==> src/rtl/plab5_mcore_dma_engine_if.sv <==
// Command, debug and memory-port signals of the DMA copy engine, bundled for drop-in wiring.
// master = the engine itself; slave = the checker/memory side that feeds it.
interface plab5_mcore_dma_engine_if #(
  parameter int p_addr_nbits  = 32,
  parameter int p_data_nbits  = 32,
  parameter int p_req_cnbits  = 45,
  parameter int p_resp_cnbits = 13
);
  logic                     dma_val;
  logic                     dma_rdy;
  logic                     dma_domain;
  logic [p_addr_nbits-1:0]  dma_src_addr;
  logic [p_addr_nbits-1:0]  dma_dest_addr;
  logic [p_req_cnbits-1:0]  dma_req_control;
  logic [p_resp_cnbits-1:0] dma_resp_control;
  logic                     dma_inst;
  logic                     dma_ack;
  logic                     dma_resp_domain;

  logic                     dma_db_val;
  logic                     dma_db_domain;
  logic                     dma_db_inst;
  logic [p_addr_nbits-1:0]  dma_db_src_addr;
  logic [p_addr_nbits-1:0]  dma_db_dest_addr;
  logic [p_data_nbits-1:0]  dma_db_debug_data;

  logic                     memreq_val;
  logic                     memreq_rdy;
  logic                     memreq_type;
  logic [p_addr_nbits-1:0]  memreq_addr;
  logic [p_data_nbits-1:0]  memreq_data;
  logic                     memreq_domain;

  logic                     memresp_val;
  logic                     memresp_rdy;
  logic [p_data_nbits-1:0]  memresp_data;
  logic                     memresp_domain;

  modport master (
    input  dma_val, dma_domain, dma_src_addr, dma_dest_addr, dma_req_control, dma_inst,
    output dma_rdy, dma_resp_control, dma_ack, dma_resp_domain,
    input  dma_db_val, dma_db_domain, dma_db_inst, dma_db_src_addr, dma_db_dest_addr,
    output dma_db_debug_data,
    output memreq_val, memreq_type, memreq_addr, memreq_data, memreq_domain,
    input  memreq_rdy,
    input  memresp_val, memresp_data, memresp_domain,
    output memresp_rdy
  );

  modport slave (
    output dma_val, dma_domain, dma_src_addr, dma_dest_addr, dma_req_control, dma_inst,
    input  dma_rdy, dma_resp_control, dma_ack, dma_resp_domain,
    output dma_db_val, dma_db_domain, dma_db_inst, dma_db_src_addr, dma_db_dest_addr,
    input  dma_db_debug_data,
    input  memreq_val, memreq_type, memreq_addr, memreq_data, memreq_domain,
    output memreq_rdy,
    output memresp_val, memresp_data, memresp_domain,
    input  memresp_rdy
  );
endinterface

==> src/rtl/plab5_mcore_dma_engine.sv <==
// DMA copy engine: copies p_nwords words src->dest (core path) or reads one word (debug path).
// Optional PLAB5_DMA_ENGINE_DOMAIN_CHECK_EN aborts on a read response from a lower domain.
module plab5_mcore_dma_engine #(
  parameter int p_opaque_nbits = 8,
  parameter int p_addr_nbits   = 32,
  parameter int p_data_nbits   = 32,
  parameter int p_req_cnbits   = 45,
  parameter int p_resp_cnbits  = 13,
  parameter int p_nwords       = 4
) (
  input logic                   clk,
  input logic                   reset,
  plab5_mcore_dma_engine_if.master bus
);

  localparam int CNT_W    = (p_nwords > 1) ? $clog2(p_nwords) : 1;
  localparam int TYPE_LSB = p_req_cnbits - 3;
  localparam int OPQ_LSB  = TYPE_LSB - p_opaque_nbits;

  typedef enum logic [2:0] {
    IDLE, RD_REQ, RD_WAIT, WR_REQ, WR_WAIT, DONE
  } state_t;

  state_t                    state_q, state_d;
  logic [CNT_W-1:0]          count_q, count_d;
  logic                      domain_q, domain_d;
  logic [p_addr_nbits-1:0]   src_q, src_d;
  logic [p_addr_nbits-1:0]   dest_q, dest_d;
  logic [2:0]                type_q, type_d;
  logic [p_opaque_nbits-1:0] opaque_q, opaque_d;
  logic                      dbg_q, dbg_d;
  logic [p_data_nbits-1:0]   data_q, data_d;
  logic [p_addr_nbits-1:0]   offset;
  logic [1:0]                len;
`ifdef PLAB5_DMA_ENGINE_DOMAIN_CHECK_EN
  logic                      err_q, err_d;
`endif
  logic                      unused_inputs;

  always_ff @(posedge clk) begin
    if (reset) begin
      state_q  <= IDLE;
      count_q  <= '0;
      domain_q <= 1'b0;
      src_q    <= '0;
      dest_q   <= '0;
      type_q   <= '0;
      opaque_q <= '0;
      dbg_q    <= 1'b0;
      data_q   <= '0;
`ifdef PLAB5_DMA_ENGINE_DOMAIN_CHECK_EN
      err_q    <= 1'b0;
`endif
    end else begin
      state_q  <= state_d;
      count_q  <= count_d;
      domain_q <= domain_d;
      src_q    <= src_d;
      dest_q   <= dest_d;
      type_q   <= type_d;
      opaque_q <= opaque_d;
      dbg_q    <= dbg_d;
      data_q   <= data_d;
`ifdef PLAB5_DMA_ENGINE_DOMAIN_CHECK_EN
      err_q    <= err_d;
`endif
    end
  end

  always_comb begin
    state_d  = state_q;
    count_d  = count_q;
    domain_d = domain_q;
    src_d    = src_q;
    dest_d   = dest_q;
    type_d   = type_q;
    opaque_d = opaque_q;
    dbg_d    = dbg_q;
    data_d   = data_q;
`ifdef PLAB5_DMA_ENGINE_DOMAIN_CHECK_EN
    err_d    = err_q;
    len      = err_q ? 2'b11 : 2'b00;
`else
    len      = 2'b00;
`endif
    offset   = p_addr_nbits'({count_q, 2'b00});

    bus.dma_rdy           = 1'b0;
    bus.dma_ack           = 1'b0;
    bus.dma_resp_domain   = 1'b0;
    bus.dma_resp_control  = '0;
    bus.dma_db_debug_data = '0;
    bus.memreq_val        = 1'b0;
    bus.memreq_type       = 1'b0;
    bus.memreq_addr       = src_q + offset;
    bus.memreq_data       = data_q;
    bus.memreq_domain     = domain_q;
    bus.memresp_rdy       = 1'b0;

    case (state_q)
      IDLE: begin
        bus.dma_rdy = 1'b1;
        count_d     = '0;
        // Core command has priority; a simultaneous debug command is dropped, not queued.
        if (bus.dma_val || bus.dma_db_val) begin
          domain_d = bus.dma_val ? bus.dma_domain : bus.dma_db_domain;
          src_d    = bus.dma_val ? bus.dma_src_addr : bus.dma_db_src_addr;
          dest_d   = bus.dma_val ? bus.dma_dest_addr : '0;
          dbg_d    = ~bus.dma_val;
          type_d   = bus.dma_req_control[p_req_cnbits-1 -: 3];
          opaque_d = bus.dma_req_control[TYPE_LSB-1 -: p_opaque_nbits];
`ifdef PLAB5_DMA_ENGINE_DOMAIN_CHECK_EN
          err_d    = 1'b0;
`endif
          state_d  = RD_REQ;
        end
      end
      RD_REQ: begin
        bus.memreq_val = 1'b1;
        if (bus.memreq_rdy) state_d = RD_WAIT;
      end
      RD_WAIT: begin
        bus.memresp_rdy = 1'b1;
        if (bus.memresp_val) begin
          data_d  = bus.memresp_data;
          state_d = dbg_q ? DONE : WR_REQ;
`ifdef PLAB5_DMA_ENGINE_DOMAIN_CHECK_EN
          if (bus.memresp_domain < domain_q) begin
            err_d   = 1'b1;
            state_d = DONE;
          end
`endif
        end
      end
      WR_REQ: begin
        bus.memreq_val  = 1'b1;
        bus.memreq_type = 1'b1;
        bus.memreq_addr = dest_q + offset;
        if (bus.memreq_rdy) state_d = WR_WAIT;
      end
      WR_WAIT: begin
        bus.memresp_rdy = 1'b1;
        if (bus.memresp_val) begin
          if (count_q == CNT_W'(p_nwords - 1)) begin
            state_d = DONE;
          end else begin
            count_d = count_q + CNT_W'(1);
            state_d = RD_REQ;
          end
        end
      end
      DONE: begin
        bus.dma_ack          = 1'b1;
        bus.dma_resp_domain  = domain_q;
        bus.dma_resp_control = p_resp_cnbits'({type_q, opaque_q, len});
`ifdef PLAB5_DMA_ENGINE_DOMAIN_CHECK_EN
        if (dbg_q && !err_q) bus.dma_db_debug_data = data_q;
`else
        if (dbg_q) bus.dma_db_debug_data = data_q;
`endif
        count_d = '0;
        state_d = IDLE;
      end
      default: state_d = IDLE;
    endcase
  end

`ifdef PLAB5_DMA_ENGINE_DOMAIN_CHECK_EN
  always_comb unused_inputs = ^{bus.dma_inst, bus.dma_db_inst, bus.dma_db_dest_addr,
                                bus.dma_req_control[OPQ_LSB-1:0]};
`else
  always_comb unused_inputs = ^{bus.dma_inst, bus.dma_db_inst, bus.dma_db_dest_addr,
                                bus.dma_req_control[OPQ_LSB-1:0], bus.memresp_domain};
`endif

endmodule

==> src/flat_wrapper.sv <==
// flat-port wrapper written by rule: the top's interface ports become plain ports
module plab5_mcore_dma_engine_flat 
#(
  parameter int p_opaque_nbits = 8,
  parameter int p_addr_nbits   = 32,
  parameter int p_data_nbits   = 32,
  parameter int p_req_cnbits   = 45,
  parameter int p_resp_cnbits  = 13,
  parameter int p_nwords       = 4
)
  (clk, reset, bus_dma_val, bus_dma_domain, bus_dma_src_addr, bus_dma_dest_addr, bus_dma_req_control, bus_dma_inst, bus_dma_rdy, bus_dma_resp_control, bus_dma_ack, bus_dma_resp_domain, bus_dma_db_val, bus_dma_db_domain, bus_dma_db_inst, bus_dma_db_src_addr, bus_dma_db_dest_addr, bus_dma_db_debug_data, bus_memreq_val, bus_memreq_type, bus_memreq_addr, bus_memreq_data, bus_memreq_domain, bus_memreq_rdy, bus_memresp_val, bus_memresp_data, bus_memresp_domain, bus_memresp_rdy);
  plab5_mcore_dma_engine_if #(.p_addr_nbits(p_addr_nbits), .p_data_nbits(p_data_nbits), .p_req_cnbits(p_req_cnbits), .p_resp_cnbits(p_resp_cnbits)) bus_i ();
  input logic clk;
  input logic reset;
  input wire logic [$bits(bus_i.dma_val)-1:0] bus_dma_val;
  input wire logic [$bits(bus_i.dma_domain)-1:0] bus_dma_domain;
  input wire logic [$bits(bus_i.dma_src_addr)-1:0] bus_dma_src_addr;
  input wire logic [$bits(bus_i.dma_dest_addr)-1:0] bus_dma_dest_addr;
  input wire logic [$bits(bus_i.dma_req_control)-1:0] bus_dma_req_control;
  input wire logic [$bits(bus_i.dma_inst)-1:0] bus_dma_inst;
  output wire logic [$bits(bus_i.dma_rdy)-1:0] bus_dma_rdy;
  output wire logic [$bits(bus_i.dma_resp_control)-1:0] bus_dma_resp_control;
  output wire logic [$bits(bus_i.dma_ack)-1:0] bus_dma_ack;
  output wire logic [$bits(bus_i.dma_resp_domain)-1:0] bus_dma_resp_domain;
  input wire logic [$bits(bus_i.dma_db_val)-1:0] bus_dma_db_val;
  input wire logic [$bits(bus_i.dma_db_domain)-1:0] bus_dma_db_domain;
  input wire logic [$bits(bus_i.dma_db_inst)-1:0] bus_dma_db_inst;
  input wire logic [$bits(bus_i.dma_db_src_addr)-1:0] bus_dma_db_src_addr;
  input wire logic [$bits(bus_i.dma_db_dest_addr)-1:0] bus_dma_db_dest_addr;
  output wire logic [$bits(bus_i.dma_db_debug_data)-1:0] bus_dma_db_debug_data;
  output wire logic [$bits(bus_i.memreq_val)-1:0] bus_memreq_val;
  output wire logic [$bits(bus_i.memreq_type)-1:0] bus_memreq_type;
  output wire logic [$bits(bus_i.memreq_addr)-1:0] bus_memreq_addr;
  output wire logic [$bits(bus_i.memreq_data)-1:0] bus_memreq_data;
  output wire logic [$bits(bus_i.memreq_domain)-1:0] bus_memreq_domain;
  input wire logic [$bits(bus_i.memreq_rdy)-1:0] bus_memreq_rdy;
  input wire logic [$bits(bus_i.memresp_val)-1:0] bus_memresp_val;
  input wire logic [$bits(bus_i.memresp_data)-1:0] bus_memresp_data;
  input wire logic [$bits(bus_i.memresp_domain)-1:0] bus_memresp_domain;
  output wire logic [$bits(bus_i.memresp_rdy)-1:0] bus_memresp_rdy;
  assign bus_i.dma_val = bus_dma_val;
  assign bus_i.dma_domain = bus_dma_domain;
  assign bus_i.dma_src_addr = bus_dma_src_addr;
  assign bus_i.dma_dest_addr = bus_dma_dest_addr;
  assign bus_i.dma_req_control = bus_dma_req_control;
  assign bus_i.dma_inst = bus_dma_inst;
  assign bus_dma_rdy = bus_i.dma_rdy;
  assign bus_dma_resp_control = bus_i.dma_resp_control;
  assign bus_dma_ack = bus_i.dma_ack;
  assign bus_dma_resp_domain = bus_i.dma_resp_domain;
  assign bus_i.dma_db_val = bus_dma_db_val;
  assign bus_i.dma_db_domain = bus_dma_db_domain;
  assign bus_i.dma_db_inst = bus_dma_db_inst;
  assign bus_i.dma_db_src_addr = bus_dma_db_src_addr;
  assign bus_i.dma_db_dest_addr = bus_dma_db_dest_addr;
  assign bus_dma_db_debug_data = bus_i.dma_db_debug_data;
  assign bus_memreq_val = bus_i.memreq_val;
  assign bus_memreq_type = bus_i.memreq_type;
  assign bus_memreq_addr = bus_i.memreq_addr;
  assign bus_memreq_data = bus_i.memreq_data;
  assign bus_memreq_domain = bus_i.memreq_domain;
  assign bus_i.memreq_rdy = bus_memreq_rdy;
  assign bus_i.memresp_val = bus_memresp_val;
  assign bus_i.memresp_data = bus_memresp_data;
  assign bus_i.memresp_domain = bus_memresp_domain;
  assign bus_memresp_rdy = bus_i.memresp_rdy;
  plab5_mcore_dma_engine #(.p_opaque_nbits(p_opaque_nbits), .p_addr_nbits(p_addr_nbits), .p_data_nbits(p_data_nbits), .p_req_cnbits(p_req_cnbits), .p_resp_cnbits(p_resp_cnbits), .p_nwords(p_nwords)) u_core (.clk(clk), .reset(reset), .bus(bus_i));
endmodule
==> config.mk <==
export PLATFORM = asap7
export DESIGN_NAME = plab5_mcore_dma_engine_flat
export DESIGN_NICKNAME = d
export VERILOG_FILES = /design/src/rtl/plab5_mcore_dma_engine_if.sv /design/src/rtl/plab5_mcore_dma_engine.sv /design/src/flat_wrapper.sv
export SDC_FILE = /design/constraint.sdc
export NUM_CORES = 1
export LEC_CHECK = 0
export ABC_CLOCK_PERIOD_IN_PS = 1370
export BUFFER_PORTS_ARGS = -buffer_cell BUFx2_ASAP7_75t_R
export CAP_MARGIN = 5
export CORE_MARGIN = 3
export CORE_UTILIZATION = 50
export CORNER = WC
export DETAILED_ROUTE_END_ITERATION = 8
export PLACE_DENSITY = 0.86
export RECOVER_POWER = 100
export SYNTH_ARGS = -nofsm -noshare
export SYNTH_HDL_FRONTEND = slang
export SYNTH_SLANG_ARGS = --single-unit
==> constraint.sdc <==
# times in ps, capacitances in fF
create_clock -name clk -period 1370 [get_ports clk]
set_clock_uncertainty 20 [all_clocks]
set_input_delay 274 -clock clk [delete_from_list [all_inputs] [get_ports clk]]
set_output_delay 274 -clock clk [all_outputs]
set_load 10 [all_outputs]
== Word level (Yosys, flattened, before mapping) ==
Cells that the tools add are included.
Word-level totals
  register bits: 114
  input port bits: 216
  output and inout bits: 116
  logic and storage cells: 59
Operators by class
  add/sub/neg operators: 3
  equality and inequality tests: 12
  mux-type cells: 24
  bitwise logic cells: 1
  reductions and logical operators: 10
Operator list (number)
  $mux W32: 5
  $add A32 B4 Y32: 2
  $mux W3: 7
  $pmux W3 S5: 1
  $mux W13: 1
  $ne A2 B2 Y1 const B: 5
  $mux W1: 7
  $eq A3 B2 Y1 const B: 2
  $eq A3 B3 Y1 const B: 2
  $reduce_or A2 Y1: 3
  $reduce_and A5 Y1: 1
  $mux W2: 2
  $pmux W2 S2: 1
  $reduce_and A2 Y1: 2
  $eq A3 B1 Y1 const B: 1
  $logic_not A3 Y1: 1
  $reduce_and A3 Y1: 1
  $add A2 B1 Y2 const B: 1
  $eq A2 B2 Y1 const B: 1
  $ne A2 B1 Y1 const B: 1
  $reduce_bool A2 Y1: 1
  $logic_or A1 B1 Y1: 1
  $not A1 Y1: 1

== Logic depth before layout (Yosys ltp) ==
Gate-level depths: netlist of run 1.
  depth after elaboration: 4
  gate-level depth with buffers: 16
  gate-level depth less buffers: 14

== Worst setup path before layout of run 1 ==
No wires, ideal clock.
  path type: flip-flop to output port
  start point: register u_core.state_q[2]
  end point: output bus_memreq_addr[28]
  data arrival time: 854.9 ps
  required time: 1076.0 ps
  setup slack: 221.1 ps
  cell stages (with the launch flop): 17
  path buffers: 3
  path through: DFFHQNx1 -> BUFx6f -> INVx4 -> OR3x2 -> INVx1 -> BUFx2 -> BUFx2 -> AND2x2 -> AO21x1 -> FAx1 -> INVx1 -> OR5x1 -> OA21x2 -> NOR3x1 -> AND5x2 -> AND4x1 -> XOR2x1
On the way
  longest elaborated chain between the ends: 2
Ends and longest elaborated chain
  from (decl): RTL line plab5_mcore_dma_engine.sv:24  | state_t state_q, state_d;
  from (signal assigned): RTL line plab5_mcore_dma_engine.sv:55  | state_q <= state_d;
  $eq A3 B2 Y1: RTL line plab5_mcore_dma_engine.sv:100  | case (state_q)
  $mux W32: RTL line plab5_mcore_dma_engine.sv:100
  to (decl): RTL line flat_wrapper.sv:33  | output wire logic [$bits(bus_i.memreq_addr)-1:0] bus_memreq_addr;
Every way passes these cells.

== Worst setup path after layout of run 1 ==
  start point: register u_core.state_q[1]
  end point: output bus_memreq_addr[31]
Same word-level chain as after synthesis.

==> out/metrics.yaml, run 1 <==
outcome:
  outcome: "complete, but fails checks"
  violations: "max-slew violations"
global_route:
  grtUsageTotal_pct: 8.37
  overflow: 0
  grt_start_max_net_pins: 89
  grt_pass1_wl_um: 4260
  grt_pass1_vias: 7442
clock_tree:
  numCtsBuffers: 17
  cts_hold_buf: 0
  post_cts_resized: 0
  clkSlewWorstSetupHoldPaths_ps: 21
  clkLatencyLatePin_ps: 122
  cts_tree: "done"
  clock-root-buffer: "BUFx4"
  cts_max_level: 4
  cts.sinks: 114
  clockBufferDepth: 2
  cts_setup_buffers: 0
routing:
  post_drt_wl_per_cell_um: 2.58
  vias: 7881
  viasPerCell: 6.99
  drt_pre_antenna_iters: 4
  drtIter0Drc: 319
  drc: 0
  wl_um: 2910
  ant_nets: 0
pwr:
  swShare_pct: 32.9
  seq_power_share_pct: 31.9
  p_leak_nw: 1580
  clkPwrFrac_pct: 35.5
  comb_power_share_pct: 32.6
  switchingPower_mw: 0.106
  p_int_mw: 0.214
  power_mw: 0.321
  p_per_area_nw_per_um2: 2640
  vdd_ir_drop_max_mv: 1.11
critical_path:
  crit_path_end_kind: "output pin"
  crit_path_max_fanout: 19
  rr_startpoint: "u_core.state_q[1]$_SDFFE_PP0P_"
  r2r_cells: 5
  startpoint_type: "flop"
  required_ps: 1076
  criticalPathCategory: "reg2out"
  regToRegSetupSlack_ps: 569
  r2r_end: "u_core.dest_q[19]$_SDFFE_PP0P_"
  cp.arrival_ps: 1022
timing:
  layout_setup_ws_ps: 53.9
  fin_setup_tns_ps: 0
  fin_crit_ps: 1316
  relSlewSlack_pct: -86.5
  slew_viol_final: 139
  min_period_over_period_pct: 96.1
  hold_viol: 0
  rsz0062_at_grt: "false"
  fmax_ghz: 0.760
  setup_violations: 0
  tightestPinTransition_ps: 597
  hold-worst-slack_ps: 65.5
yosys:
  postSynthCellCount: 832
  ys_types: 38
  synth_area_per_cell_um2: 0.121
  synth_top_area_share_pct: 33.2
  synth_seq_cells: 114
  async_flop_share_pct: 0
  synth_ff_type: "DFFHQNx1"
  yosys_warnings: 1
  synth_top_cell_by_area: "DFFHQNx1"
  synth_area_leaders: "DFFHQNx1 (33%), OA211x2 (9.0%), NAND2x1 (7.8%)"
  yosysSeqAreaShare_pct: 33.2
  netlist_area_um2: 100
worst_hold_path:
  hold_depth: 1
  hold_path.class: "reg2reg"
  holdCritStartpoint: "u_core.src_q[6]$_SDFFE_PP0P_"
  worstHoldEndpoint: "u_core.src_q[6]$_SDFFE_PP0P_"
placed_design:
  port_buffers: 260
  place_congestion: 0.558
  dpl_worst_slack_ps: 182
  dp_hpwl_um: 2300
final_layout:
  area_growth_pct: 21.2
  finalNetCount: 1231
  drive_gt1_share_pct: 47.9
  fin_util_pct: 62.6
  num_antenna_cells: 0
die:
  rows: 51
  coreArea_um2: 194
  start_util_pct: 51.7
  ios: 332
  die_h_um: 20.2
  die_w_um: 20.2
  die_area_um2: 406
job:
  maxCapViolations: 0
-- kinds of logic (layout without fill, tap and decap cells) --
| logic type | Yosys count | count (layout) | share of synthesized area, % |
|---|---|---|---|
| adders and majority gates | 1 | 1 | 0.204 |
| xor gates and xnor gates | 28 | 28 | 4.52 |
| buffers and inverters | 225 | 418 | 13.3 |
| other | 1 | 2 | 0.0436 |
| AOI/OAI and AO/OA | 203 | 203 | 25.0 |
| DFF | 114 | 114 | 33.2 |
| and+or+nand+nor | 260 | 260 | 23.8 |
-- critical path: stages (launching register included) --
cell      delay, ps
DFFHQNx1        124
OR3x2            97
INVx1            41
AND2x2           40
AO21x1           37
OR2x2            40
FAx1             50
INVx1            41
OR5x1            76
OA21x2           39
NOR3x1           55
AND3x1           82
AND5x1           74
XNOR2x1          35
BUFx2            61
-- power by group through the flow --
stage / registers [mW] / clock network, mW / logic (mW)
2_1_floorplan: 0.103 / 0 / 0.0890
3_3_place_gp: 0.105 / 0 / 0.104
3_5_place_dp: 0.105 / 0 / 0.105
4_1_cts: 0.102 / 0.115 / 0.105
5_1_grt: 0.103 / 0.118 / 0.109
6_report: 0.102 / 0.114 / 0.105
-- per-layer routing --
layer / global-route usage, % / routed length (um) / up-vias
M2: 15.3 / 930 / 4079
M7: 0 / 0 / -
M3: 13.3 / 1110 / 549
M4: 9.32 / 638 / 137
M1: - / - / 3114
M5: 4.19 / 229 / 2
M6: 0 / 0 / 0
-- cell usage in the layout, fill, tap and decap left out, types with 2 or more instances in the layout --
master / Yosys / final
BUFx2: 101 / 271
AO21x1: 24 / 24
OA21x2: 18 / 18
OR4x1: 5 / 5
DFFHQNx1: 114 / 114
AOI211x1: 34 / 34
AND4x1: 14 / 14
AND2x2: 56 / 56
NOR2x1: 50 / 50
BUFx4: 0 / 2
XOR2x1: 2 / 2
NAND2x1: 89 / 89
OAI21x1: 2 / 2
OA211x2: 77 / 77
TIELOx1: 1 / 2
BUFx10: 0 / 17
OR3x1: 17 / 17
NAND3x1: 2 / 2
OR2x2: 7 / 7
INVx3: 0 / 4
INVx5: 0 / 2
BUFx24: 0 / 6
AND5x1: 3 / 4
OR5x1: 3 / 3
AND3x1: 10 / 10
AO32x1: 32 / 32
XNOR2x2: 17 / 17
XOR2x2: 8 / 8
INVx1: 114 / 114
AOI21x1: 11 / 11
-- cell usage after synthesis, types with 11 or more instances --
| cell type | count |
|---|---|
| AND2x2 | 56 |
| AND4x1 | 14 |
| AO21x1 | 24 |
| AO32x1 | 32 |
| AOI211x1 | 34 |
| AOI21x1 | 11 |
| BUFx2 | 101 |
| DFFHQNx1 | 114 |
| INVx1 | 114 |
| NAND2x1 | 89 |
| NOR2x1 | 50 |
| OA211x2 | 77 |
| OA21x2 | 18 |
| OR3x1 | 17 |
| XNOR2x2 | 17 |
-- state kept, by name (all words and copies together), names as in the netlist --
name,cells
u_core.bus.memreq_data,32
u_core.bus.memreq_domain,1
u_core.type_q,3
u_core.opaque_q,8
u_core.dest_q,32
u_core.state_q,3
u_core.count_q,2
u_core.src_q,32
u_core.dbg_q,1
-- worst max-delay path by stage --
stage | startpoint | endpoint | slack [ps] | depth (start not counted)
floorplan | u_core.state_q[2]$_SDFFE_PP0P_ | bus_memreq_addr[28] | 221 | 16
global placement | u_core.state_q[1]$_SDFFE_PP0P_ | bus_memreq_addr[31] | 186 | 14
detailed placement | u_core.state_q[1]$_SDFFE_PP0P_ | bus_memreq_addr[18] | 182 | 14
CTS | u_core.state_q[1]$_SDFFE_PP0P_ | bus_memreq_addr[18] | 48 | 14
global route | u_core.state_q[1]$_SDFFE_PP0P_ | bus_memreq_addr[18] | 4 | 14
finish | u_core.state_q[1]$_SDFFE_PP0P_ | bus_memreq_addr[31] | 54 | 14
-- cell type report --
type                            count  area (um^2)
Multi-Input combinational cell    492         53.5
Sequential cell                   114         33.2
Inverter                          115         5.07
Tie cell                            2       0.0875
Timing Repair Buffer              272         19.9
Fill cell                        1022         72.6
Clock inverter                      6        0.496
Tap cell                          102         2.97
Clock buffer                       25         6.27
-- metrics by stage --
stage          cell area (um^2)  std cells
6_report                    121       1128
3_3_place_gp                115       1097
3_5_place_dp                115       1097
2_1_floorplan               100        833
4_1_cts                     122       1128
5_1_grt                     121       1128
(Power assumes the default switching activity.)
==> run 2, diff against run 1 <==
--- a/config.mk
+++ b/config.mk
@@ -5,7 +5,7 @@
 export SDC_FILE = /design/constraint.sdc
 export NUM_CORES = 1
 export LEC_CHECK = 0
-export ABC_CLOCK_PERIOD_IN_PS = 1370
+export ABC_CLOCK_PERIOD_IN_PS = 1470
 export BUFFER_PORTS_ARGS = -buffer_cell BUFx2_ASAP7_75t_R
 export CAP_MARGIN = 5
 export CORE_MARGIN = 3
@@ -14,6 +14,7 @@
 export DETAILED_ROUTE_END_ITERATION = 8
 export PLACE_DENSITY = 0.86
 export RECOVER_POWER = 100
+export SKIP_LAST_GASP = 1
 export SYNTH_ARGS = -nofsm -noshare
 export SYNTH_HDL_FRONTEND = slang
 export SYNTH_SLANG_ARGS = --single-unit
==> constraint.sdc (replaced) <==
# times in ps, capacitances in fF
create_clock -name clk -period 1470 [get_ports clk]
set_clock_uncertainty 20 [all_clocks]
set_input_delay 294 -clock clk [delete_from_list [all_inputs] [get_ports clk]]
set_output_delay 294 -clock clk [all_outputs]
set_load 10 [all_outputs]
==> run 2 against run 1 <==
The flow still finishes with violations (max-slew violations). Critical endpoint is now bus_memreq_addr[28]. Die area stayed put. Sequential cell count stayed put. Clock power is 20% lower.
==> out/metrics.yaml, run 2 (synthesis results as in run 1) <==
clock_tree:
  cts_max_level: 4
  clock-root-buffer: "BUFx4"
  post_cts_resized: 0
  cts.sinks: 114
  clkLatencyLatePin_ps: 122
  numCtsBuffers: 17
  cts_tree: "done"
  clkSlewWorstSetupHoldPaths_ps: 20
  cts_hold_buf: 0
  cts_setup_buffers: 0
  clockBufferDepth: 2
timing:
  hold_viol: 0
  fmax_ghz: 0.745
  tightestPinTransition_ps: 436
  fin_crit_ps: 1343
  relSlewSlack_pct: -36.3
  slew_viol_final: 138
  hold-worst-slack_ps: 66.5
  rsz0062_at_grt: "false"
  min_period_over_period_pct: 91.4
  fin_setup_tns_ps: 0
  setup_violations: 0
routing:
  wl_m3_um: 1100
  drtIter0Drc: 287
  drc: 0
  ant_nets: 0
  m2_length_um: 923
  post_drt_wl_per_cell_um: 2.59
  drt_pre_antenna_iters: 4
  viasPerCell: 6.95
  wl_m4_um: 644
  vias: 7814
  wl_um: 2920
worst_hold_path:
  hold_depth: 1
  hold_path.class: "reg2reg"
final_layout:
  stdcell_area_um2: 120
  layout_commonest_cell: "BUFx2"
  final_cell_mix: "BUFx2 (270), DFFHQNx1 (114), INVx1 (113)"
  num_antenna_cells: 0
  final_cell_count_no_fill: 1125
  area_growth_pct: 19.9
  nFillCells: 1029
  drive_gt1_share_pct: 47.8
  finalNetCount: 1229
outcome:
  violations: "max-slew violations"
  outcome: "complete, but fails checks"
pwr:
  p_leak_nw: 1550
  vdd_ir_drop_max_mv: 0.969
  power_mw: 0.284
  p_per_area_nw_per_um2: 2360
die:
  die_h_um: 20.2
  start_util_pct: 51.7
  die_w_um: 20.2
  coreArea_um2: 194
  rows: 51
  die_area_um2: 406
  ios: 332
critical_path:
  required_ps: 1156
  crit_path_end_kind: "output pin"
  startpoint_type: "flop"
  cp.arrival_ps: 1029
  crit_path_max_fanout: 15
  r2r_cells: 5
  criticalPathCategory: "reg2out"
placed_design:
  port_buffers: 260
  place_congestion: 0.565
  dp_hpwl_um: 2310
  place_area_um2: 115
  dp.cells: 1095
global_route:
  grt_pass1_vias: 7442
  grtUsageTotal_pct: 8.41
  overflow: 0
  grt_pass1_wl_um: 4270
  grt_start_max_net_pins: 79
job:
  maxCapViolations: 0
## run 2: changes by cell type in the layout (fill, tap and decap cells not counted)
cell / previous run / this run
BUFx24: 6 / 3
INVx3: 4 / 6
INVx5: 2 / 0
BUFx2: 271 / 270
INVx1: 114 / 113
BUFx4f: 0 / 4
BUFx3: 1 / 0
BUFx4: 2 / 1
## run 2: routing by layer
layer / vias to the layer above / part of all wire, % / global-route usage (%)
M7: - / 0 / 0
M6: 0 / 0 / 0
M5: 0 / 8.6 / 4.68
M4: 112 / 22 / 9.75
M3: 527 / 38 / 13.3
M2: 4066 / 32 / 14.6
M1: 3109 / - / -
## run 2: final cells by class
cell class / instances / area [um^2] / area share [%]
Clock buffer: 25 / 5.35 / 4.45
Timing Repair Buffer: 270 / 19.7 / 16.4
Clock inverter: 5 / 0.365 / 0.303
Tap cell: 102 / 2.97 / 2.47
Sequential cell: 114 / 33.2 / 27.6
Inverter: 115 / 5.10 / 4.24
Multi-Input combinational cell: 492 / 53.5 / 44.5
Tie cell: 2 / 0.0875 / 0.0727
## run 2: per-stage QoR
step                setup slack, ps  utilization (%)
finish                          127             62.0
global route                   74.7             62.0
CTS                             125             62.1
detailed placement              257             59.2
global placement                267             59.2
floorplan                       301                -
## run 2: power breakdown
part | internal, mW | total (mW) | leakage (nW) | switching [mW]
Sequential | 0.0873 | 0.0958 | 308 | 0.00817
Clock | 0.0606 | 0.0909 | 116 | 0.0302
Combinational | 0.0377 | 0.0968 | 1120 | 0.0580
## run 2: final timing paths
check                                 start                            end  slack, ps
min reg2reg    u_core.src_q[3]$_SDFFE_PP0P_   u_core.src_q[3]$_SDFFE_PP0P_         67
max          u_core.state_q[0]$_SDFFE_PP0P_            bus_memreq_addr[28]        127
min            u_core.src_q[3]$_SDFFE_PP0P_   u_core.src_q[3]$_SDFFE_PP0P_         67
max reg2reg  u_core.state_q[0]$_SDFFE_PP0P_  u_core.dest_q[1]$_SDFFE_PP0P_        766
## run 2: critical path, cell delays in order (launching register included)
cell and delay (ps):
DFFHQNx1 132, OR3x2 90, INVx1 36, AND2x2 38, AO21x1 38, OR2x2 40, FAx1 48, INVx1 40
OR5x1 76, OA21x2 38, NOR3x1 52, AND5x1 106, AND4x1 69, XOR2x1 35, BUFx2 60
==> run 3, diff against run 2 <==
--- a/config.mk
+++ b/config.mk
@@ -12,8 +12,9 @@
 export CORE_UTILIZATION = 50
 export CORNER = WC
 export DETAILED_ROUTE_END_ITERATION = 8
-export PLACE_DENSITY = 0.86
+export PLACE_DENSITY = 0.92
 export RECOVER_POWER = 100
+export SKIP_CTS_REPAIR_TIMING = 1
 export SKIP_LAST_GASP = 1
 export SYNTH_ARGS = -nofsm -noshare
 export SYNTH_HDL_FRONTEND = slang
==> run 3 against run 2 <==
Worst hold slack worse by 0.25 ps. Critical endpoint unchanged. The run still ends with max-slew violations unresolved. Setup slack better by 4.8 ps. Die area stayed put. Combinational power is 0.5% lower. Sequential share of layout area is 0.090 points lower. Highest routed layer unchanged. Global-route usage is 0.11 points lower.
==> out/metrics.yaml, run 3 (synthesis results as in run 1) <==
outcome:
  outcome: "complete, but fails checks"
  violations: "max-slew violations"
final_layout:
  multi_input_area_um2: 53.5
  final_cell_mix: "BUFx2 (269), DFFHQNx1 (114), INVx1 (113)"
  num_antenna_cells: 0
  seqCellArea_um2: 33.2
  area_growth_pct: 20.3
  final_cell_count_no_fill: 1127
  nFillCells: 932
  layout_commonest_cell: "BUFx2"
  drive_gt1_share_pct: 47.8
  finalNetCount: 1229
  stdcell_area_um2: 121
critical_path:
  required_ps: 1156
  critPathTopFamily: "simple AND/OR/NAND/NOR gates"
  path_cells: "OR3x1 -> INVx1 -> AND2x2 -> AO21x1 -> OR2x2 -> FAx1 -> INVx1 -> OR5x1 -> OA21x2 -> NOR3x1 -> AND5x1 -> AND4x1 -> XOR2x1 -> BUFx2"
  rr_startpoint: "u_core.state_q[1]$_SDFFE_PP0P_"
  slowest_stage: "DFFHQNx1"
  regToRegSetupSlack_ps: 717
  r2r_cells: 6
  criticalPathCategory: "reg2out"
  r2r_end: "u_core.bus.memreq_data[7]$_SDFFE_PP0P_"
  startpoint_type: "flop"
  cp_num_buf_inv: 3
  critPathMaxStageDelay_ps: 132
  crit_top_cell: "INVx1"
  cp.arrival_ps: 1024
  crit_path_end_kind: "output pin"
  crit_cells: 14
  crit_path_max_fanout: 12
pwr:
  clkPwrFrac_pct: 32.7
  seq_power_share_pct: 33.5
  switchingPower_mw: 0.100
  power_mw: 0.286
  comb_power_share_pct: 33.7
  p_int_mw: 0.184
  vdd_ir_drop_max_mv: 0.947
  p_per_area_nw_per_um2: 2370
  swShare_pct: 35.2
  p_leak_nw: 1550
placed_design:
  place_area_um2: 115
  port_buffers: 260
  place_congestion: 0.583
  dp.cells: 1095
  dp_hpwl_um: 2270
die:
  die_w_um: 20.2
  coreArea_um2: 194
  die_area_um2: 406
  start_util_pct: 51.7
  rows: 51
  ios: 332
  die_h_um: 20.2
routing:
  drt_pre_antenna_iters: 4
  ant_nets: 0
  wl_m3_um: 1110
  vias: 7894
  drtIter0Drc: 266
  viasPerCell: 7.00
  drc: 0
  post_drt_wl_per_cell_um: 2.56
  wl_m4_um: 558
  wl_um: 2890
  m2_length_um: 903
timing:
  relSlewSlack_pct: -16.8
  rsz0062_at_grt: "false"
  hold_viol: 0
  slew_viol_final: 60
  min_period_over_period_pct: 91.0
  fin_crit_ps: 1338
  fmax_ghz: 0.747
  fin_setup_tns_ps: 0
  hold-worst-slack_ps: 66.3
  setup_violations: 0
  tightestPinTransition_ps: 374
global_route:
  grt_pass1_wl_um: 4240
  grtUsageTotal_pct: 8.29
  grt_pass1_vias: 7584
  overflow: 0
  grt_start_max_net_pins: 79
clock_tree:
  clkLatencyLatePin_ps: 122
  cts_tree: "done"
  numCtsBuffers: 17
  clkSlewWorstSetupHoldPaths_ps: 22
  clockBufferDepth: 2
  cts.sinks: 114
  cts_max_level: 4
  clock-root-buffer: "BUFx4"
worst_hold_path:
  hold_depth: 1
  hold_path.class: "reg2reg"
  worstHoldEndpoint: "u_core.src_q[6]$_SDFFE_PP0P_"
  holdCritStartpoint: "u_core.src_q[6]$_SDFFE_PP0P_"
job:
  maxCapViolations: 0
run 3: cell count changes in the layout (fill, tap and decap cells not counted), sizes merged:
cell     before  now
CKINVDC       0    1
BUF         295  291
INV         120  125
run 3: layer usage:
metal  share of wire, %  GRT usage, %
M2                   31          14.7
M3                   38          13.5
M4                   19          7.77
M5                   11          5.75
M6                    0             0
M7                    0             0
run 3: worst max-delay path by stage:
stage,startpoint,end,slack (ps)
final,u_core.state_q[0]$_SDFFE_PP0P_,bus_memreq_addr[28],132
after global routing,u_core.state_q[0]$_SDFFE_PP0P_,bus_memreq_addr[28],90
after CTS,u_core.state_q[0]$_SDFFE_PP0P_,bus_memreq_addr[31],169
after detailed placement,u_core.state_q[0]$_SDFFE_PP0P_,bus_memreq_addr[31],305
after global placement,u_core.state_q[0]$_SDFFE_PP0P_,bus_memreq_addr[31],313
after floorplan,u_core.state_q[2]$_SDFFE_PP0P_,bus_memreq_addr[28],301
run 3: power groups by stage:
| stage | Sequential [mW] | Clock [mW] | Combinational, mW |
|---|---|---|---|
| floorplan | 0.0963 | 0 | 0.0830 |
| global placement | 0.0978 | 0 | 0.0957 |
| detailed placement | 0.0979 | 0 | 0.0966 |
| CTS | 0.0958 | 0.0944 | 0.0970 |
| global route | 0.0963 | 0.0973 | 0.100 |
| finish | 0.0958 | 0.0935 | 0.0963 |
run 3: final cells by class:
type | count | area share (%)
inverters | 115 | 4.23
tie cells | 2 | 0.0725
flip-flops and latches | 114 | 27.5
clock inverters | 11 | 1.01
well taps | 102 | 2.46
repair buffers | 270 | 16.3
multi-input cells | 492 | 44.3
clock buffers | 21 | 4.05
run 3: stage by stage:
stage	utilization [%]	setup WS, ps
after floorplan	-	301
after global placement	59.2	313
after detailed placement	59.2	305
after CTS	62.3	169
after global routing	62.2	90.0
final	62.2	132
